File: config.mk
export PLATFORM = ihp-sg13g2
export DESIGN_NAME = result_trace
export DESIGN_NICKNAME = d
export VERILOG_FILES = /design/src/rtl/result_trace.sv
export SDC_FILE = /design/constraint.sdc
export NUM_CORES = 1
export LEC_CHECK = 0
export BUFFER_PORTS_ARGS = -buffer_cell sg13g2_buf_2
export CAP_MARGIN = 5
export CORE_ASPECT_RATIO = 1.1
export CORE_MARGIN = 24
export CORE_UTILIZATION = 66
export CTS_BUF_LIST = sg13g2_buf_16
export DETAILED_ROUTE_END_ITERATION = 10
export GPL_TIMING_DRIVEN = 0
export HOLD_SLACK_MARGIN = 0.05
export PLACE_DENSITY = 0.95
export SYNTH_ARGS = -nofsm -noshare
export SYNTH_HDL_FRONTEND = slang
export SYNTH_SLANG_ARGS = --single-unit
File: constraint.sdc
create_clock -name clk -period 3 [get_ports clk]
set_clock_uncertainty 0.05 [all_clocks]
set_input_delay 0.3 -clock clk [delete_from_list [all_inputs] [get_ports clk]]
set_output_delay 0.3 -clock clk [all_outputs]
set_load 0.02 [all_outputs]
File: src/rtl/result_trace.sv
// Result trace buffer: captures qualifying samples into a small circular store and
// presents the oldest entry on a first-word fall-through read port.
module result_trace #(
  parameter int unsigned WIDTH    = 32,
  parameter int unsigned DEPTH    = 16,  // power of two, >= 2
  parameter int unsigned WRAP     = 0,   // 1: overwrite oldest entry when full
  parameter int unsigned CHG_ONLY = 0    // 1: capture only when sample changes
) (
  input  logic                   clk,
  input  logic                   rst,
  input  logic                   en,
  input  logic [WIDTH-1:0]       sample,
  input  logic                   rd_ready,
  output logic                   rd_valid,
  output logic [WIDTH-1:0]       rd_data,
  output logic [$clog2(DEPTH):0] count,
  output logic                   full,
  output logic                   overflow
);

  localparam int unsigned PtrW = $clog2(DEPTH);
  localparam int unsigned CntW = PtrW + 1;
  localparam logic [CntW-1:0] CntMax = CntW'(DEPTH);

  logic [WIDTH-1:0] mem_q [DEPTH];
  logic [PtrW-1:0]  wr_ptr_q, wr_ptr_d;
  logic [PtrW-1:0]  rd_ptr_q, rd_ptr_d;
  logic [CntW-1:0]  count_q, count_d;
  logic             overflow_q, overflow_d;
  logic [WIDTH-1:0] last_q, last_d;
  logic             has_last_q, has_last_d;

  logic cap;
  logic rd;
  logic do_write;
  logic evict;  // full with WRAP: write replaces the oldest entry
  logic drop;   // full without WRAP: qualifying sample is lost

  // Outputs derive from registered state only; nothing here sees en or sample.
  always_comb begin
    rd_valid = (count_q != '0);
    rd_data  = mem_q[rd_ptr_q];
    count    = count_q;
    full     = (count_q == CntMax);
    overflow = overflow_q;
  end

  // Capture qualification, read handshake and next-state for pointers and flags.
  always_comb begin
    wr_ptr_d   = wr_ptr_q;
    rd_ptr_d   = rd_ptr_q;
    count_d    = count_q;
    overflow_d = overflow_q;
    last_d     = last_q;
    has_last_d = has_last_q;
    do_write   = 1'b0;
    evict      = 1'b0;
    drop       = 1'b0;

    cap = en && ((CHG_ONLY == 0) || !has_last_q || (sample != last_q));
    rd  = rd_valid && rd_ready;

    if (cap) begin
      if (!full || rd) begin
        do_write = 1'b1;
      end else if (WRAP != 0) begin
        do_write = 1'b1;
        evict    = 1'b1;
      end else begin
        drop = 1'b1;
      end
    end

    if (do_write) begin
      wr_ptr_d   = wr_ptr_q + PtrW'(1);
      last_d     = sample;
      has_last_d = 1'b1;
    end

    if (rd || evict) begin
      rd_ptr_d = rd_ptr_q + PtrW'(1);
    end

    if (evict || drop) begin
      overflow_d = 1'b1;
    end

    // An eviction is a write paired with an implicit read, so count holds.
    if (do_write && !rd && !evict) begin
      count_d = count_q + CntW'(1);
    end else if (rd && !do_write) begin
      count_d = count_q - CntW'(1);
    end
  end

  // State register with synchronous reset.
  always_ff @(posedge clk) begin
    if (rst) begin
      wr_ptr_q   <= '0;
      rd_ptr_q   <= '0;
      count_q    <= '0;
      overflow_q <= 1'b0;
      last_q     <= '0;
      has_last_q <= 1'b0;
    end else begin
      wr_ptr_q   <= wr_ptr_d;
      rd_ptr_q   <= rd_ptr_d;
      count_q    <= count_d;
      overflow_q <= overflow_d;
      last_q     <= last_d;
      has_last_q <= has_last_d;
    end
  end

  // Entry storage; contents are not reset, count gates their visibility.
  always_ff @(posedge clk) begin
    if (!rst && do_write) begin
      mem_q[wr_ptr_q] <= sample;
    end
  end

endmodule

After elaboration in Yosys (flattened, before gate mapping)

Memories as Yosys holds them, arrays and structs flattened. A register that Yosys moved wholly into a read port is not among the register bits.
Index checks and enable logic that the tools add are counted.

Flip-flop bits (word level): 14
Memory bits (writable): 512
Input port bits: 36
Output and inout port bits: 40
Word-level logic and storage cells: 31
Memories: 1

Memory list:

| name  | words | width | rd ports | clocked after Yosys merged registers in | write ports | RTL line | source |
|---|---|---|---|---|---|---|---|
| mem_q | 16    | 32    | 1        | 1                                       | 1           | 25       | `logic [WIDTH-1:0] mem_q [DEPTH];` |

Add/sub/neg operators: 4
Eq/ne operators: 1
Muxes and demuxes: 10
Reduce and logical (&&, ||, !) cells: 11

Operators by type and width:

| operator            | count |
|---|---|
| $mux 5              | 2 |
| $add 4x1->4 const B | 2 |
| $mux 4              | 2 |
| $mux 1              | 6 |
| $add 5x1->5 const B | 1 |
| $eq 5x5->1 const B  | 1 |
| $reduce_bool 5->1   | 1 |
| $sub 5x1->5 const B | 1 |
| $logic_and 1x1->1   | 4 |
| $logic_not 1->1     | 4 |
| $reduce_bool 2->1   | 1 |
| $logic_or 1x1->1    | 1 |

Depth between registers and ports, before layout

Gate-level depths: netlist (run 1).

Depth after elaboration: 9
Gate-level depth with buffers: 9

Least setup slack after synthesis (run 1)

OpenSTA, ideal clock, no wires.

Path type: reg2out
From: reg with a tool-made name
To: out rd_data[10]
Data arrival time: 1.131 ns
Data required time: 2.650 ns
Setup slack: 1.519 ns
Cell stages (with the launch flop): 5
Path through: dfrbpq_1 -> buf_1 -> buf_1 -> mux4_1 -> mux4_1

RTL lines:

| item          | RTL line | source |
|---|---|---|
| end, declared | 15       | `output logic [WIDTH-1:0] rd_data,` |

==> results.sh, run 1 <==
export IMPL_relSlewSlack_pct=76.6
export IMPL_cts_buffers=84
export IMPL_start_util_pct=67.4
export IMPL_yosysMostFrequentCell="dfrbpq_1"
export IMPL_grt_pass1_wl_um=149000
export IMPL_power_density_nw_per_um2=387
export IMPL_cts_root_buffer="buf_16"
export IMPL_insertion_delay_ns=0.32
export IMPL_end_kind="primary output"
export IMPL_grt_util_all_layers_pct=13.9
export IMPL_leakagePower_nw=1350
export IMPL_synth_area_per_cell_sq_um=30.9
export IMPL_netlist_instances=1495
export IMPL_swShare_pct=19.6
export IMPL_switchingPower_mw=4.22
export IMPL_pwr_share_comb_pct=15.5
export IMPL_route_metal4_wl_um=7170
export IMPL_numPortBuffers=40
export IMPL_drt_pass1_iterations=5
export IMPL_cp_start_kind="flip-flop"
export IMPL_hold_violations=0
export IMPL_die_width_um=300
export IMPL_grt_antenna_before_repair=0
export IMPL_fmax_mhz=360
export IMPL_tns_ns=0
export IMPL_cpMostUsedCell="buf_1"
export IMPL_violations="max-fanout violations"
export IMPL_synth_top_area_share_pct=56.2
export IMPL_nNetsFinal=2304
export IMPL_grt_setup_unrepaired="false"
export IMPL_p_int_mw=17.4
export IMPL_rrSetupSlack_ns=0.78
export IMPL_drc_errors=0
export IMPL_critPathTopFamily="buffers and inverters"
export IMPL_r2r_start="count[0]"
export IMPL_overflow=0
export IMPL_crit_slowest_cell="buf_1"
export IMPL_synthDistinctLibCells=34
export IMPL_p_seq_share_pct=51.8
export IMPL_ys_flop_type="dfrbpq_1"
export IMPL_gp_congestion=0.495
export IMPL_setup_viol=0
export IMPL_wl_um=104000
export IMPL_cts_tree="built"
export IMPL_crit_arrival_ns=2.42
export IMPL_rows=72
export IMPL_hold_class="in2reg"
export IMPL_drive_gt1_share_pct=16.4
export IMPL_critical_path_cell_chain="buf_1 > buf_1 > buf_2 > buf_1 > mux4_1 > mux4_1 > buf_2"
export IMPL_coreArea_sq_um=68600
export IMPL_criticalPathCategory="reg2out"
export IMPL_slew_violations=0
export IMPL_io_pins=76
export IMPL_syn_to_final_growth_pct=20.6
export IMPL_syn_area_sq_um=46200
export IMPL_crit_path_max_fanout=8
export IMPL_period_minus_slack_ns=2.77
export IMPL_wl_metal3_um=40900
export IMPL_drt_iter0_markers=1160
export IMPL_cp_data_required_time_ns=2.65
export IMPL_outcome="complete, but fails checks"
export IMPL_maxCapViolCount=0
export IMPL_antenna_cells=0
export IMPL_dp_hpwl_um=70300
export IMPL_worst_slew_pin_slew_ns=0.586
export IMPL_drt_metal2_wl_um=55900
export IMPL_grt_pass1_vias=16378
export IMPL_crit_buf_inv=5
export IMPL_nWellTaps=0
export IMPL_clock_power_share_pct=32.7
export IMPL_path_clk_slew_ns=0.03
export IMPL_crit_path_max_incr_delay_ns=0.50
export IMPL_yosysTopAreaCell="dfrbpq_1"
export IMPL_wl_per_cell_um=45.6
export IMPL_grt_max_degree=17
export IMPL_ys_ff_latch=530
export IMPL_cts_sinks=530
export IMPL_dieArea_sq_um=97800
export IMPL_synth_common_cells="530 x dfrbpq_1, 387 x mux2_1, 160 x mux4_1"
export IMPL_clockBufferDepth=3
export IMPL_final_antenna_net_count=0
export IMPL_yosys_warnings=1
export IMPL_hold_start="sample[5]"
export IMPL_drv_fanout=1
export IMPL_die_y_um=326
export IMPL_timing_final_crit_share_pct=92.5
export IMPL_fin_util_pct=81.3
export IMPL_yosys_top_cells_area="dfrbpq_1 56%, mux2_1 15%, mux4_1 13%, mux2_2 5.5%, buf_16 4.5%"
export IMPL_seq_area_frac_synth_pct=56.2
export IMPL_htreeDepth=4
export IMPL_irDropWorstVdd_mv=9.91
export IMPL_vias=15614
export IMPL_viasPerCell=6.85
[cell type report]
cell class              instances  area [sq um]
fillers                      1933         12800
flip-flops and latches        530         26000
multi-input cells             774         16700
repair buffers                158          1230
clock buffers                  98          4450
plain buffers                 185          3530
inverters                       5          29.0
tie cells                     530          3850
[cells in the final DEF, fill, tap and decap left out]
| master | count |
|---|---|
| nor4_2 | 3 |
| buf_2 | 55 |
| nand4_1 | 2 |
| nand3_1 | 6 |
| xor2_1 | 6 |
| nand2b_1 | 3 |
| nor3_1 | 5 |
| buf_1 | 215 |
| inv_1 | 4 |
| or2_2 | 1 |
| a21oi_1 | 6 |
| buf_8 | 24 |
| a22oi_1 | 1 |
| mux2_2 | 128 |
| buf_4 | 2 |
| mux2_1 | 387 |
| xnor2_1 | 5 |
| and2_1 | 1 |
| a221oi_1 | 2 |
| or4_1 | 1 |
| buf_16 | 144 |
| mux4_1 | 160 |
| nand2_2 | 12 |
| inv_2 | 1 |
| o21ai_1 | 5 |
| nor3_2 | 3 |
| nor2_1 | 20 |
| dlygate4sd3_1 | 1 |
| nand3b_1 | 1 |
| dfrbpq_1 | 530 |
| nor4_1 | 1 |
| a21o_1 | 1 |
| tiehi | 530 |
| nand2_1 | 8 |
| nor2b_1 | 6 |
[registers in the layout, indices dropped and copies added (netlist names), named ones only]
name      count
overflow      1
mem_q       512
wr_ptr_q      4
count         5
rd_ptr_q      4
[metal layers]
layer | global-route usage (%) | vias up | share of wire [%]
Metal3 | 19.4 | 706 | 39
Metal4 | 1.84 | 19 | 6.9
Metal2 | 35.9 | 7730 | 54
Metal5 | 0 | - | 0.099
Metal1 | - | 7159 | -
[metrics by stage]
stage | cell area (sq um) | total power [mW] | worst slack (ns) | hold slack [ns] | std cells
2_1_floorplan | 50100 | 13.4 | 1.52 | 0.249 | 2024
3_3_place_gp | 50400 | 14.2 | 0.816 | 0.224 | 2064
5_1_grt | 55700 | 22.0 | 0.0845 | 0.164 | 2280
6_report | 55700 | 21.6 | 0.226 | 0.214 | 2280
4_1_cts | 55700 | 21.5 | 0.0248 | 0.160 | 2280
3_5_place_dp | 51300 | 14.4 | 0.470 | 0.236 | 2181
[logic make-up (layout without fill, tap and decap cells)]
kind of cell / after synthesis / after routing / synth area share, %
flip-flops: 530 / 530 / 56.2
XOR/XNOR: 11 / 11 / 0.345
other: 1 / 530 / 0.0157
AND/OR/NAND/NOR: 73 / 73 / 1.53
multiplexers: 675 / 675 / 33.9
buffers and inverters: 190 / 446 / 7.69
AO/OA/AOI/OAI: 15 / 15 / 0.330
[worst paths after layout]
path	end	depth (start not counted)
min reg2reg	overflow	2
max	rd_data[30]	7
max reg2reg	mem_q[8][17]	11
min	mem_q[0][5]	2
[worst reg2reg max path, stage by stage, from the launching register on]
cell      delay, ns
dfrbpq_1       0.20
buf_16         0.09
buf_1          0.14
or4_1          0.24
buf_4          0.09
nor3_2         0.22
nor4_2         0.16
nand2_2        0.07
buf_8          0.10
buf_16         0.08
buf_1          0.36
mux2_1         0.28
[power by group through the flow]
stage / clock network [mW] / logic (mW) / registers [mW]
finish: 7.05 / 3.34 / 11.2
floorplan: 0 / 2.31 / 11.1
detailed placement: 0 / 3.22 / 11.2
CTS: 7.00 / 3.31 / 11.2
global route: 7.27 / 3.53 / 11.2
global placement: 0 / 3.09 / 11.1
[timing repair]
action / in CTS / in global routing
setup buffers: 0 / 0
hold buffers: 1 / 0
gates resized for setup: 0 / 2
endpoints found under the hold margin: 2 / 0
setup endpoints to repair: 0 / 14
Note: power is estimated with default switching activity, not from simulation.
==> run 2: changes to the inputs <==
BUFFER_PORTS_ARGS = default   (was -buffer_cell sg13g2_buf_2)
CORE_UTILIZATION = 67   (was 66)
DONT_BUFFER_PORTS = 1   (was default)
==> run 2 against run 1 <==
Compared with the run above: the flow still finishes with violations (max-fanout violations); first-iteration DRC count increased by 13%; sequential power about the same; worst setup slack got worse by 0.10 ns; register-to-register slack got worse by 0.08 ns; total power decreased by 1.2%; global-route usage about the same; combinational power decreased by 7.2%; utilization increased by 0.085 points; via count decreased by 0.12%; critical path depth unchanged; flip-flop and latch count unchanged; critical path type unchanged; critical endpoint is now rd_data[1]; largest cell class unchanged; largest power group unchanged.
==> results.sh, run 2 (synthesis gave the netlist of run 1 again) <==
export IMPL_syn_to_final_growth_pct=19.8
export IMPL_place_area_sq_um=50900
export IMPL_drc_errors=0
export IMPL_grt_pass1_wl_um=147000
export IMPL_grt_pass1_vias=16141
export IMPL_fin_util_pct=81.4
export IMPL_cp_start_kind="flip-flop"
export IMPL_timing_final_crit_share_pct=95.9
export IMPL_grt_util_all_layers_pct=13.8
export IMPL_critPathTopFamily="buffers and inverters"
export IMPL_cts_sinks=530
export IMPL_crit_arrival_ns=2.53
export IMPL_drive_gt1_share_pct=14.8
export IMPL_path_clk_slew_ns=0.02
export IMPL_cpMostUsedCell="buf_1"
export IMPL_worst_slew_pin_slew_ns=0.655
export IMPL_fillers=1879
export IMPL_htreeDepth=4
export IMPL_multi_input_area_sq_um=16700
export IMPL_outcome="complete, but fails checks"
export IMPL_critical_path_cell_chain="buf_1 > buf_2 > buf_1 > buf_1 > buf_1 > mux4_1 > mux4_1"
export IMPL_die_y_um=323
export IMPL_power_density_nw_per_um2=385
export IMPL_crit_path_max_incr_delay_ns=0.45
export IMPL_fmax_mhz=348
export IMPL_final_antenna_net_count=0
export IMPL_io_pins=76
export IMPL_antenna_cells=0
export IMPL_hold_end="mem_q[1][8]"
export IMPL_overflow=0
export IMPL_irDropWorstVdd_mv=7.92
export IMPL_nNetsFinal=2264
export IMPL_period_minus_slack_ns=2.88
export IMPL_crit_path_max_fanout=8
export IMPL_insertion_delay_ns=0.32
export IMPL_hold_class="in2reg"
export IMPL_cts_resized=0
export IMPL_slew_violations=0
export IMPL_dp_hpwl_um=69400
export IMPL_cp_num_cells=7
export IMPL_stdcell_area_sq_um=55400
export IMPL_criticalPathCategory="reg2out"
export IMPL_relSlewSlack_pct=73.9
export IMPL_r2r_end="mem_q[4][17]"
export IMPL_cts_root_buffer="buf_16"
export IMPL_crit_slowest_cell="buf_1"
export IMPL_drt_pass1_iterations=4
export IMPL_r2r_start="count[0]"
export IMPL_cts_tree="built"
export IMPL_drv_fanout=1
export IMPL_hold_violations=0
export IMPL_final_cell_mix="530 x dfrbpq_1, 530 x tiehi, 387 x mux2_1, 217 x buf_1, 160 x mux4_1"
export IMPL_setup_viol=0
export IMPL_grt_antenna_before_repair=0
export IMPL_fin_ws_ns=0.124
export IMPL_hold_start="sample[8]"
export IMPL_top_register="mem_q"
export IMPL_register_area_sq_um=26000
export IMPL_tns_ns=0
export IMPL_r2r_cells=11
export IMPL_wl_um=103000
export IMPL_gp_congestion=0.487
export IMPL_largest_reg_flops=512
export IMPL_dp_cells=2141
export IMPL_cp_data_required_time_ns=2.65
export IMPL_drt_iter0_markers=1316
export IMPL_cts_buffers=84
export IMPL_start_util_pct=67.9
export IMPL_rows=72
export IMPL_coreArea_sq_um=68100
export IMPL_wl_per_cell_um=45.8
export IMPL_final_cells=2240
export IMPL_die_width_um=298
export IMPL_nWellTaps=0
export IMPL_cts_setup_buffers=0
export IMPL_maxCapViolCount=0
export IMPL_dp_slack_ns=0.458
export IMPL_dieArea_sq_um=96500
export IMPL_grt_setup_unrepaired="false"
export IMPL_viasPerCell=6.96
export IMPL_clockBufferDepth=3
export IMPL_end_kind="primary output"
export IMPL_grt_max_degree=17
export IMPL_hold_path_cell_count=2
export IMPL_numPortBuffers=0
export IMPL_leakagePower_nw=1340
export IMPL_rrSetupSlack_ns=0.70
export IMPL_vias=15596
export IMPL_crit_buf_inv=5
export IMPL_violations="max-fanout violations"
## run 2: changes by cell type in the layout (fill, tap and decap cells not counted), sizes merged
cell	before	now
buf	440	400
## run 2: where the power goes
part           internal [mW]  switching (mW)
logic                   1.64            1.46
clock network           4.74            2.29
registers               10.8           0.388
## run 2: how the worst max path moves through the flow
stage	startpoint	endpoint
final	flip-flop	rd_data[1]
after detailed placement	flip-flop	rd_data[1]
after CTS	flip-flop	rd_data[1]
after global routing	flip-flop	rd_data[1]
after global placement	flip-flop	rd_data[0]
after floorplan	flip-flop	rd_data[10]
## run 2: final cells by class
type	count	area share [%]
flip-flops and latches	530	46.9
repair buffers	118	1.56
multi-input cells	774	30.2
inverters	5	0.0524
tie cells	530	6.95
plain buffers	185	6.37
clock buffers	98	8.03
## run 2: timing repair
action / CTS / global route
hold endpoints to repair: 1 / 0
endpoints found under the setup margin: 0 / 0
hold buffers: 1 / 0
## run 2: worst reg2reg max path, stage by stage (launching register included)
cell and delay [ns]:
dfrbpq_1 0.25, buf_16 0.11, buf_1 0.14, or4_1 0.24, buf_4 0.09, nor3_2 0.23
nor3_2 0.13, nand2_1 0.11, buf_8 0.13, buf_16 0.08, buf_1 0.33, mux2_1 0.27
## run 2: metal layers
metal   vias up  track usage, %  routed length (um)
Metal2     7871            36.7               55700
Metal5        -               0                  56
Metal4        9           0.913                5720
Metal1     7074               -                   -
Metal3      642            19.7               41100
## run 2: through the flow
stage / power (mW) / hold WS, ns
floorplan: 13.4 / 0.249
global placement: 14.0 / 0.258
detailed placement: 14.2 / 0.259
CTS: 21.2 / 0.164
global route: 21.8 / 0.167
finish: 21.3 / 0.216
